==> config.mk <==
export PLATFORM = asap7
export DESIGN_NAME = vme_param_regbank
export DESIGN_NICKNAME = d
export VERILOG_FILES = /design/src/rtl/vme_param_regbank.sv
export SDC_FILE = /design/constraint.sdc
export NUM_CORES = 1
export LEC_CHECK = 0
export BUFFER_PORTS_ARGS = -buffer_cell BUFx2_ASAP7_75t_R
export CAP_MARGIN = 40
export CELL_PAD_IN_SITES_DETAIL_PLACEMENT = 2
export CELL_PAD_IN_SITES_GLOBAL_PLACEMENT = 2
export CORE_MARGIN = 3
export CORE_UTILIZATION = 30
export CORNER = BC
export CTS_BUF_LIST = BUFx8_ASAP7_75t_R BUFx16f_ASAP7_75t_R
export CTS_CLUSTER_SIZE = 40
export DETAILED_ROUTE_END_ITERATION = 10
export GPL_TIMING_DRIVEN = 1
export HOLD_SLACK_MARGIN = 12.0
export PLACE_DENSITY = 0.87
export SLEW_MARGIN = 25
export SYNTH_ARGS = -nofsm -noshare
export SYNTH_HDL_FRONTEND = slang
export SYNTH_SLANG_ARGS = --single-unit
==> constraint.sdc <==
# times in ps, capacitances in fF
create_clock -name Clk -period 166 [get_ports Clk]
set_input_delay 41.5 -clock Clk [delete_from_list [all_inputs] [get_ports Clk]]
set_output_delay 41.5 -clock Clk [all_outputs]
set_load 2 [all_outputs]
==> src/rtl/vme_param_regbank.sv <==
// Parametrised VME control register bank: N_REGS R/W registers plus one read-only
// status word at address N_REGS, with optional input and output pipeline stages.
module vme_param_regbank #(
  parameter int                   N_REGS     = 4,
  parameter int                   REG_WIDTH  = 8,
  parameter int                   ADDR_WIDTH = 5,
  parameter logic [REG_WIDTH-1:0] RESET_VAL  = '0,
  parameter int                   PIPE_IN    = 1,
  parameter int                   PIPE_OUT   = 1
) (
  input  logic                          Clk,
  input  logic                          rst_n,
  input  logic [ADDR_WIDTH-1:0]         VMEAddr,
  input  logic [31:0]                   VMEWrData,
  input  logic                          VMERdMem,
  input  logic                          VMEWrMem,
  output logic [31:0]                   VMERdData,
  output logic                          VMERdDone,
  output logic                          VMEWrDone,
  output logic [N_REGS*REG_WIDTH-1:0]   regs_o,
  output logic [N_REGS-1:0]             wr_strobe_o,
  input  logic [31:0]                   sts_i
);

  // Handshake: VMERdMem/VMEWrMem are single-cycle request pulses with no backpressure;
  // every accepted request yields exactly one VMERdDone/VMEWrDone pulse, in order.

  logic                  wr_v;
  logic [ADDR_WIDTH-1:0] wr_addr;
  logic [REG_WIDTH-1:0]  wr_data;

  // Upper write-data bits beyond REG_WIDTH are intentionally discarded.
  wire unused_wr_data = &{1'b0, VMEWrData};

  generate
    if (PIPE_IN != 0) begin : g_pipe_in
      logic                  v_q;
      logic [ADDR_WIDTH-1:0] a_q;
      logic [REG_WIDTH-1:0]  d_q;

      always_ff @(posedge Clk) begin
        if (!rst_n) begin
          v_q <= 1'b0;
          a_q <= '0;
          d_q <= '0;
        end else begin
          v_q <= VMEWrMem;
          a_q <= VMEAddr;
          d_q <= VMEWrData[REG_WIDTH-1:0];
        end
      end

      assign wr_v    = v_q;
      assign wr_addr = a_q;
      assign wr_data = d_q;
    end else begin : g_no_pipe_in
      assign wr_v    = VMEWrMem;
      assign wr_addr = VMEAddr;
      assign wr_data = VMEWrData[REG_WIDTH-1:0];
    end
  endgenerate

  // Status and unmapped addresses never match a select bit, so such writes only ack.
  logic [N_REGS-1:0] wr_sel;
  always_comb begin
    wr_sel = '0;
    for (int i = 0; i < N_REGS; i++) begin
      if (wr_v && (wr_addr == ADDR_WIDTH'(i))) wr_sel[i] = 1'b1;
    end
  end

  logic [REG_WIDTH-1:0] regs [N_REGS];
  logic [N_REGS-1:0]    wr_strobe_q;
  logic                 wr_done_q;

  always_ff @(posedge Clk) begin
    if (!rst_n) begin
      for (int i = 0; i < N_REGS; i++) regs[i] <= RESET_VAL;
      wr_strobe_q <= '0;
      wr_done_q   <= 1'b0;
    end else begin
      for (int i = 0; i < N_REGS; i++) begin
        if (wr_sel[i]) regs[i] <= wr_data;
      end
      wr_strobe_q <= wr_sel;
      wr_done_q   <= wr_v;
    end
  end

  always_comb begin
    regs_o = '0;
    for (int i = 0; i < N_REGS; i++) regs_o[i*REG_WIDTH +: REG_WIDTH] = regs[i];
  end

  assign wr_strobe_o = wr_strobe_q;
  assign VMEWrDone   = wr_done_q;

  // Read decode sees the registers before any write landing this cycle.
  logic [31:0] rd_data_c;
  always_comb begin
    rd_data_c = '0;
    for (int i = 0; i < N_REGS; i++) begin
      if (VMEAddr == ADDR_WIDTH'(i)) rd_data_c = 32'(regs[i]);
    end
    if (VMEAddr == ADDR_WIDTH'(N_REGS)) rd_data_c = sts_i;
  end

  generate
    if (PIPE_OUT != 0) begin : g_pipe_out
      logic        rd_done_q;
      logic [31:0] rd_data_q;

      always_ff @(posedge Clk) begin
        if (!rst_n) begin
          rd_done_q <= 1'b0;
          rd_data_q <= '0;
        end else begin
          rd_done_q <= VMERdMem;
          if (VMERdMem) rd_data_q <= rd_data_c;
        end
      end

      assign VMERdDone = rd_done_q;
      assign VMERdData = rd_data_q;
    end else begin : g_no_pipe_out
      assign VMERdDone = VMERdMem & rst_n;
      assign VMERdData = (VMERdMem & rst_n) ? rd_data_c : '0;
    end
  endgenerate

endmodule

; ---- Yosys cells after proc, flatten, opt, wreduce, memory -nomap -nowiden
; Memories as Yosys holds them, arrays and structs flattened.
; Cells that the tools add are included.
[op_classes]
bitwise_logic = 4
n_mux = 26
reduce_logical = 6
n_eq_ne = 7
[ops]
columns = op, n
row1 = 32-bit 2-to-1 mux, 4
row2 = 8-bit 2-to-1 mux, 5
row3 = 5-bit by 2-bit == test with 1-bit output (second input constant), 4
row4 = 1-bit 2-to-1 mux, 17
row5 = 5-bit by 1-bit == test with 1-bit output (second input constant), 2
row6 = 5-bit logical NOT, 2
row7 = 5-bit by 3-bit == test with 1-bit output (second input constant), 1
row8 = 1-bit logical AND, 4
row9 = 1-bit OR, 4
[totals]
n_memories = 1
word_cells = 51
out_inout_bits = 70
mem_bits_rw = 32
input_bits = 73
reg_bits = 52
[mem_list]
columns = memory, depth, word_bits, rd, rd_clocked_by_memory_dff, wr, line_no
row1 = regs, 4, 8, 4, 0, 4, 72  ; logic [REG_WIDTH-1:0] regs [N_REGS];

; ---- Longest topological paths before layout
; Gate-level depths: netlist of run 1.
[depth]
depth_word = 7
ltp_mapped = 5
depth_no_buf = 4

; ---- Least setup slack after synthesis of run 1
; OpenSTA, ideal clock, no wires.
[synth_path]
kind = input port to flip-flop
startpoint = input port VMEAddr[0]
endpoint = register g_pipe_out.rd_data_q[2] (netlist: VMERdData[2])
setup_time_ps = 15.2
stages = 5
n_path_buf = 1
required_ps = 150.8
path_slack_ps = 12.5
t_arrival_ps = 138.3
cell_sequence = INVx1 > AND4x2 > BUFx6f > AO221x1 > OA31x2
[synth_via]
elab_chain_len = 6
word_cells_on_any_way = 10
classes_between = eq/ne: 4 / mux: 5 / reduce/logical: 1
[synth_rtl]
columns = element, line_no
row1 = from (decl), 13  ; input logic [ADDR_WIDTH-1:0] VMEAddr,
row2 = 5-bit logical NOT, 103  ; if (VMEAddr == ADDR_WIDTH'(i)) rd_data_c = 32'(regs[i]);
row3 = 8-bit 2-to-1 mux, 103
row4 = 32-bit 2-to-1 mux (3 in a row), 103
row5 = 32-bit 2-to-1 mux (*), 105  ; if (VMEAddr == ADDR_WIDTH'(N_REGS)) rd_data_c = sts_i;
row6 = to (signal assigned), 119  ; if (VMERdMem) rd_data_q <= rd_data_c;
row7 = to (decl), 111  ; logic [31:0] rd_data_q;
; Mark *: on every way between the ends. The rest lies on a longest branch, timed or not.
; A chain may end at the register's enable or synchronous reset.

==> results.md, run 1 <==
- Routed Antenna Nets: 0
- Sequential area share after synthesis: a little under 50%
- Most common cell in the netlist: DFFHQNx1
- Max Slew Vio Count: 0
- Critical Path End Type: primary output
- Tightest Pin Transition: around 80 ps
- Req. time, crit path: ~120 ps
- FF+latch count, synth: between 80 and 90
- Final period util: a little over nine tenths
- Most area-hungry cell type in the Yosys netlist: DFFHQNx1
- Vias in the first global route: slightly below 4000
- Worst reg2reg setup slack: 16 ps
- First-pass GRT wire length: about 2300 um
- Fin Setup TNS: 0 ps
- CTS max path bufs: 2
- Largest net degree at the start of global routing: 33
- Port Buffers: between 100 and 150
- PwrDens: 25300 nW/um2
- Ys flop type: DFFHQNx1
- Core Area: around 160 um2
- Worst Setup Start Kind: flop
- R2R cell count: 4
- Total GRT Usage: 5.26%
- Finished Core Util: between 40 and 50%
- Crit path time final: 158 ps
- H-tree Lvls: 3
- Worst Skew: approximately 3.6 ps
- Hold depth: 2
- F_max: around 6.3 GHz
- Final setup fails: 0
- HP Start: VMEAddr[0]
- Pleak: around 40 nW
- Worst r2r src: g_pipe_in.v_q
- Max-cap viol count: 0
- CTS Root Cell: BUFx8
- DRC viols: 0
- DRT iter0 DRCs: around 40
- Detailed Route WL: around 1500 um
- Type of the worst min-delay path: primary input to flop
- Chip Height: about 19 um
- Drt wl/cell: 2.58 um
- Hold Path Sink: g_pipe_in.a_q[0]
- Synth unique cells: 18
- Layout area overhead: 31.6%
- # diodes: 0
- Worst-path clk slew: 15 ps
- Status: finished, final reports clean
- DPL Wire Length: about 1300 um
- DR vias/cell: about 6.1
- Arrival time at the worst endpoint: approximately 120 ps
- Ranking of synthesized cells by area: DFFHQNx1 49%, OAI22x1 12%, INVx1 7.1%
- Via count: about 3700
- Max VDD drop: between 7000 and 8000 uV
- Crit path kind: flop to primary output
- Synth Cell Area: ~50 um2
- DR pass1 iterations: 4
- Max-slew headroom: between 70% and 80%
- Clk sinks: 84
- Crit-path max FO: 3
- RSZ-0062 raised after global routing: no
- Num CTS Buffers: 9
- Syn avg cell area: between 0.1 and 0.15 um2
- Share of layout cells above drive strength 1: 43.7%
- Initial core utilization: a little under a third
- Fin nets: slightly below 600
- Die area: about 360 um2
- Warnings, synthesis: 1
- Final hold violation count: 0
- Cells after Synth: about 370
- Synth cell count leaders: 84 x DFFHQNx1, 81 x INVx1, 40 x OAI22x1
- Syn_nets: 439
- Routability cong.: between 0.5 and 0.6
- Asr flop ratio synth: 0%
- Reg-to-Reg End: regs[0][2]
- FP Rows: 46
- Setup Buffers After CTS: 0
- TritonCTS clock tree: built
- Yosys top cell area share: between 40% and 50%
- IO Count: 143
- Grt total ovfl: 0
- Die Wd: approximately 19 um
- Worst skew pair latency: about 43 ps
kinds of logic (layout without fill, tap and decap cells):
logic type	Yosys count	count (layout)	synth area share [%]
AO/OA/AOI/OAI	92	92	24.8
buffers and inverters	102	244	10.4
flip-flops	84	84	49.1
AND/OR/NAND/NOR	88	88	15.8
critical path: stages, from the launching register on:
cell      delay [ps]
DFFHQNx1          47
INVx1             10
BUFx2             16
per-layer routing:
| layer | track usage (%) | wire, um | share of wire (%) |
|---|---|---|---|
| M2 | 9.08 | 530 | 34 |
| M3 | 10.3 | 706 | 46 |
| M4 | 4.13 | 220 | 14 |
| M5 | 2.28 | 88 | 5.7 |
| M6 | 0 | 0 | 0 |
| M7 | 0 | 0 | 0 |
through the flow:
step | total power [mW] | std cells | instance area (um2) | worst slack [ps] | hold slack [ps]
final | 1.66 | 600 | 65.7 | 7.85 | 14.1
after global routing | 1.70 | 600 | 65.7 | 1.90 | 12.6
after CTS | 1.67 | 600 | 65.7 | 6.13 | 12.9
after detailed placement | 0.949 | 576 | 62.0 | -12.4 | 35.7
after global placement | 0.946 | 576 | 62.0 | -9.93 | 35.2
after floorplan | 0.893 | 366 | 49.9 | 12.5 | 34.6
state kept, by name (all words and copies together) (netlist names):
signal	flops
VMERdData	32
regs	32
g_pipe_in.d_q	8
g_pipe_in.a_q	5
wr_strobe_o	4
VMERdDone	1
VMEWrDone	1
g_pipe_in.v_q	1
timing repair:
item                      CTS  global route
resized for setup           0             0
hold endpoints to repair    9             0
hold buffers                9             0
cells in the final DEF (no fill, tap or decap), types with 2 or more instances in the layout:
master,instances
AND2x2,18
AND3x1,24
AND4x1,2
AO21x1,4
AO221x1,8
BUFx16f,3
BUFx2,127
BUFx3,11
BUFx6f,10
BUFx8,9
DFFHQNx1,84
INVx1,81
NAND2x1,4
NOR2x1,35
OA21x2,32
OA31x2,8
OAI22x1,40
OR5x1,3
final cells by class:
class,instances,area [um2]
fillers,982,93.9
repair buffers,148,11.7
clock inverters,3,0.539
clock buffers,12,2.54
flip-flops and latches,84,24.5
well taps,92,2.68
multi-input cells,180,20.2
inverters,81,3.54
where the power goes:
| part | internal, mW | switching [mW] | leakage [nW] |
|---|---|---|---|
| Sequential | 0.777 | 0.0149 | 13.8 |
| Clock | 0.423 | 0.312 | 2.62 |
| Combinational | 0.0661 | 0.0691 | 23.2 |
worst max path at each step:
stage	start	to	slack, ps	cells past startpoint
after global placement	VMEAddr[0]	VMERdData[14]	-10	7
after detailed placement	VMEAddr[3]	VMERdData[2]	-12	6
after floorplan	VMEAddr[0]	VMERdData[2]	12	5
final	regs[3][5]	regs_o[29]	8	2
after global routing	regs[3][7]	regs_o[31]	2	2
after CTS	regs[1][5]	regs_o[13]	6	2
(Power assumes the default switching activity.)
==> run 2, diff against run 1 <==
Settings changed: REMOVE_ABC_BUFFERS set to 1.
==> run 2 against run 1 <==
  * Clock-buffer cell count shrank 2
  * Design area shrank 1.7%
  * Via count is essentially flat
  * Die area is the same
  * Combinational power shrank 3%
  * Flip-flop and latch count is the same
  * First-iteration DRC count grew 7.3%
  * Core utilization shrank 0.69 points
  * Critical path type unchanged
==> results.md, run 2 (synthesis results as in run 1) <==
- Status: finished, final reports clean
- CTS Root Cell: BUFx8
- Max-cap viol count: 0 (unchanged)
- Max VDD drop: 5700 uV (-24%)
- Max Slew Vio Count: 0 (unchanged)
- Fin Setup TNS: 0 ps (unchanged)
- Crit path kind: flop to primary output
- R2R cell count: 4 (unchanged)
- Crit path from: regs[3][4]
- Type of the worst min-delay path: primary input to flop
- Sw frac: 24.7% (+0.86 points)
- TritonCTS clock tree: built
- Clk sinks: 84 (unchanged)
- Commonest non-fill, non-tap cells in the layout: 127 x BUFx2, 84 x DFFHQNx1, 82 x INVx1
- Die Wd: 18.9 um (unchanged)
- Routability cong.: 0.533 (+2.3%)
- Final period util: 94.4% (-0.87 points)
- CTS max path bufs: 2 (unchanged)
- Arrival time at the worst endpoint: 115 ps (about the same)
- Hold slack: 15.1 ps (+1.05 ps)
- Combinational share of power: 8.5% (+0.4 points)
- PostCTS Resize Cnt: 0 (unchanged)
- Finished Core Util: 40.5% (-0.69 points)
- Clock power share: 40.0% (-4.2 points)
- Setup Buffers After CTS: 0 (unchanged)
- Layout area overhead: 29.4%
- P_sw: 0.380 mW (-4.1%)
- RSZ-0062 raised after global routing: no
- Worst Setup Start Kind: flop
- DR pass1 iterations: 4 (unchanged)
- Initial core utilization: 31.3% (unchanged)
- Cell count after placement: 570 (-1.0%)
- Largest net degree at the start of global routing: 33 (unchanged)
- Non-filler cells, final: 595 (-0.83%)
- Chip Height: 18.9 um (unchanged)
- Req. time, crit path: 125 ps (about the same)
- Worst path max stage delay: 46 ps (about the same)
- Crit-path max FO: 3 (unchanged)
- CP cell instances: INVx1 > BUFx2
- FP Rows: 46 (unchanged)
- DPL Wire Length: 1220 um (-4.8%)
- Port Buffers: 118 (unchanged)
- DRT iter0 DRCs: 44 (+7.3%)
- Detailed Route WL: 1490 um (-3.5%)
- Share of layout cells above drive strength 1: 42.9% (-0.76 points)
- Vias in the first global route: 3726 (-4.0%)
- IO Count: 143 (unchanged)
- Final instance area: 64.6 um2 (-1.7%)
- DRC viols: 0 (unchanged)
- Placed inst area: 61.6 um2 (-0.56%)
- Worst r2r src: g_pipe_in.a_q[0]
- Crit path time final: 157 ps (-1.44 ps)
- Tightest Pin Transition: 80.3 ps (+2.16 ps)
- Critical Path End Type: primary output
- Max-slew headroom: 74.9% (-0.67 points)
- Drt wl/cell: 2.51 um (-2.7%)
- Grt total ovfl: 0 (unchanged)
- Worst reg2reg setup slack: 15 ps (about the same)
- Total GRT Usage: 5.02% (-0.23 points)
- Final hold violation count: 0 (unchanged)
- H-tree Lvls: 3 (unchanged)
- Worst skew pair latency: 42 ps (about the same)
- CP max-delay cell: DFFHQNx1
- Num CTS Buffers: 9 (unchanged)
- DR vias/cell: 6.13 (+0.79%)
- Pleak: 39.0 nW (-1.4%)
- Worst-path clk slew: 14 ps (about the same)
- Final setup fails: 0 (unchanged)
- Most common cell after layout, fill and taps aside: BUFx2
- Via count: 3650 (-0.055%)
- Core Area: 160 um2 (unchanged)
- Worst setup path endpoint: regs_o[28]
- Worst Skew: 2.55 ps (-1.04 ps)
- Reg-to-Reg End: regs[1][0]
- Int Power: 1.16 mW (-8.5%)
- Fin nets: 571 (-1.0%)
- # diodes: 0 (unchanged)
- PwrDens: 23800 nW/um2 (-5.9%)
- First-pass GRT wire length: 2210 um (-4.4%)
- Routed Antenna Nets: 0 (unchanged)
- Die area: 357 um2 (unchanged)
- Reg power frac: 51.5% (+3.9 points)
- F_max: 6.38 GHz (+0.92%)
run 2: cell types whose count changed in the layout (fill, tap and decap cells not counted), sizes merged:
cell,change
INV,+4
CKINVDC,-1
BUF,-8
run 2: worst min path at each step:
stage / startpoint / to / cells past startpoint
finish: VMEAddr[0] / g_pipe_in.a_q[0] / 2
global route: VMEAddr[0] / g_pipe_in.a_q[0] / 2
CTS: VMEAddr[0] / g_pipe_in.a_q[0] / 2
detailed placement: regs[2][4] / regs[2][4] / 1
global placement: regs[2][3] / regs[2][3] / 1
floorplan: regs[2][0] / regs[2][0] / 1
run 2: per-stage QoR:
stage | worst slack, ps | power [mW]
finish | 9.29 | 1.54
global route | 2.10 | 1.58
CTS | 7.45 | 1.55
detailed placement | -15.0 | 0.945
global placement | -11.3 | 0.942
floorplan | -3.47 | 0.871
run 2: per-layer routing:
| metal | up-vias | routed length (um) | share of wire [%] | global-route usage (%) |
|---|---|---|---|---|
| M1 | 1461 | - | - | - |
| M2 | 1934 | 522 | 35 | 8.89 |
| M3 | 181 | 662 | 44 | 9.45 |
| M4 | 72 | 202 | 14 | 3.90 |
| M5 | 2 | 103 | 6.9 | 2.56 |
| M6 | 0 | 0 | 0 | 0 |
| M7 | - | 0 | 0 | 0 |
run 2: layout make-up:
class,count,area [um2]
repair buffers,142,11.3
inverters,81,3.54
fillers,984,95.0
multi-input cells,180,20.2
flip-flops and latches,84,24.5
clock inverters,6,0.437
well taps,92,2.68
clock buffers,10,1.90
run 2: what timing repair did:
item | 4_1_cts | 5_1_grt
endpoints found under the setup margin | 0 | 0
hold endpoints to repair | 9 | 0
hold buffers | 9 | 0
run 2: power groups by stage:
| stage | Combinational [mW] | Sequential [mW] | Clock (mW) |
|---|---|---|---|
| final | 0.131 | 0.792 | 0.615 |
| after global routing | 0.138 | 0.792 | 0.648 |
| after CTS | 0.133 | 0.792 | 0.622 |
| after detailed placement | 0.128 | 0.817 | 0 |
| after global placement | 0.126 | 0.816 | 0 |
| after floorplan | 0.0566 | 0.815 | 0 |
run 2: critical path: cells and delay by family (launching register included):
family | cells | cell delay [ps]
buffers and inverters | 2 | 27
DFF | 1 | 46
==> run 3, diff against run 2 <==
Settings changed: ABC_CLOCK_PERIOD_IN_PS set to 166, PLACE_DENSITY 0.87 to unset, PLACE_DENSITY_LB_ADDON set to 0.1.
==> run 3 against run 2 <==
  * Die area unchanged
  * Routed wire length shrank 2.6%
  * Clock power decreased by 4.2%
  * Critical path type unchanged
  * Critical endpoint is now regs_o[25]
==> results.md, run 3 (synthesis results as in run 1) <==
- Status: finished, final reports clean
- Grt total ovfl: 0 (unchanged)
- Routability cong.: 0.530 (-0.53%)
- Fin nets: 574 (+0.53%)
- Max-cap viol count: 0 (unchanged)
- Die Wd: 18.9 um (unchanged)
- Final setup fails: 0 (unchanged)
- Hold depth: 2 (unchanged)
- Chip Height: 18.9 um (unchanged)
- Drt wl/cell: 2.43 um (-3.1%)
- Type of the worst min-delay path: primary input to flop
- DR vias/cell: 6.08 (-0.88%)
- Vias in the first global route: 3718 (-0.21%)
- Worst r2r src: g_pipe_in.a_q[0]
- Critical Path End Type: primary output
- Detailed Route WL: 1450 um (-2.6%)
- # diodes: 0 (unchanged)
- Req. time, crit path: 125 ps (about the same)
- Final instance area: 64.7 um2 (about the same)
- Most common cell after layout, fill and taps aside: BUFx2
- Placed inst area: 61.8 um2 (+0.24%)
- Largest net degree at the start of global routing: 32 (-3.0%)
- Num CTS Buffers: 9 (unchanged)
- Final hold violation count: 0 (unchanged)
- PwrDens: 23400 nW/um2 (-1.6%)
- Crit path kind: flop to primary output
- Port Buffers: 118 (unchanged)
- Crit-path max FO: 3 (unchanged)
- CTS max path bufs: 2 (unchanged)
- Arrival time at the worst endpoint: 115 ps (about the same)
- Worst reg2reg setup slack: 17 ps (about the same)
- DRT iter0 DRCs: 71 (+61%)
- CTS Root Cell: BUFx8
- DRC viols: 0 (unchanged)
- H-tree Lvls: 3 (unchanged)
- Crit path time final: 156 ps (-0.213 ps)
- DPL Wire Length: 1190 um (-3.0%)
- Routed Antenna Nets: 0 (unchanged)
- Share of layout cells above drive strength 1: 43.3% (+0.34 points)
- Max VDD drop: 4590 uV (-20%)
- Final period util: 94.3% (-0.13 points)
- Commonest non-fill, non-tap cells in the layout: 127 x BUFx2, 84 x DFFHQNx1, 82 x INVx1
- Worst-path clk slew: 12 ps (about the same)
- Worst Skew: 2.44 ps (-0.112 ps)
- DR pass1 iterations: 4 (unchanged)
- R2R cell count: 4 (unchanged)
- Layout area overhead: 29.6% (about the same)
- RSZ-0062 raised after global routing: no
- Max Slew Vio Count: 0 (unchanged)
- Worst Setup Start Kind: flop
- Total GRT Usage: 4.96% (-0.059 points)
- First-pass GRT wire length: 2160 um (-2.0%)
- Worst skew pair latency: 42 ps (about the same)
- IO Count: 143 (unchanged)
- Pleak: 38.9 nW (-0.22%)
- FP Rows: 46 (unchanged)
- Core Area: 160 um2 (unchanged)
- Max-slew headroom: 74.8% (-0.14 points)
- Die area: 357 um2 (unchanged)
- F_max: 6.39 GHz (+0.14%)
- TritonCTS clock tree: built
- Reg-to-Reg End: regs[1][1]
- HP Start: VMEAddr[0]
- Clk sinks: 84 (unchanged)
- Via count: 3636 (-0.38%)
- Finished Core Util: 40.5% (about the same)
- Initial core utilization: 31.3% (unchanged)
- Hold Path Sink: g_pipe_in.a_q[0]
- Tightest Pin Transition: 80.7 ps (+0.435 ps)
## run 3: cell types whose count changed in the layout (fill, tap and decap cells not counted), sizes merged
cell	previous run	this run
INV	87	86
BUF	152	156
## run 3: layout make-up
| type | count | area, um2 |
|---|---|---|
| Timing Repair Buffer | 145 | 11.5 |
| Multi-Input combinational cell | 180 | 20.2 |
| Tap cell | 92 | 2.68 |
| Sequential cell | 84 | 24.5 |
| Fill cell | 1036 | 94.9 |
| Inverter | 81 | 3.54 |
| Clock buffer | 11 | 1.92 |
| Clock inverter | 5 | 0.321 |
## run 3: per-layer routing
metal	up-vias	wire [um]	GRT usage, %
M5	0	116	3.02
M3	184	615	8.81
M2	1912	543	9.29
M7	-	0	0
M6	0	0	0
M4	73	177	3.49
M1	1467	-	-
## run 3: worst max-delay path: stages, from the launching register on
cell	delay, ps
DFFHQNx1	45
INVx1	12
BUFx2	17
## run 3: worst max-delay path by stage
stage                    start      endpoint  cells after the start
CTS                 regs[3][1]    regs_o[25]                      2
global route        regs[3][1]    regs_o[25]                      2
global placement    VMEAddr[3]  VMERdData[7]                      6
finish              regs[3][1]    regs_o[25]                      2
detailed placement  VMEAddr[3]  VMERdData[7]                      6
floorplan           VMEAddr[0]  VMERdData[0]                      4
## run 3: power by group
part	leakage, nW	internal (mW)	switching, mW
clock network	1.87	0.311	0.278
registers	13.8	0.778	0.0147
logic	23.3	0.0643	0.0681
## run 3: timing repair
| action | CTS | global route |
|---|---|---|
| hold buffers | 9 | 0 |
| resized for setup | 0 | 0 |
| setup buffers | 0 | 0 |
| endpoints found under the hold margin | 9 | 0 |
## run 3: through the flow
step / cells / hold slack [ps] / worst slack, ps / power, mW / setup TNS [ps]
floorplan: 345 / 34.6 / -3.47 / 0.871 / -27.8
global placement: 573 / 35.3 / -10.9 / 0.945 / -228
detailed placement: 573 / 35.6 / -12.7 / 0.947 / -290
CTS: 598 / 13.6 / 5.77 / 1.53 / 0
global route: 598 / 13.6 / 2.86 / 1.56 / 0
finish: 598 / 15.2 / 9.51 / 1.51 / 0
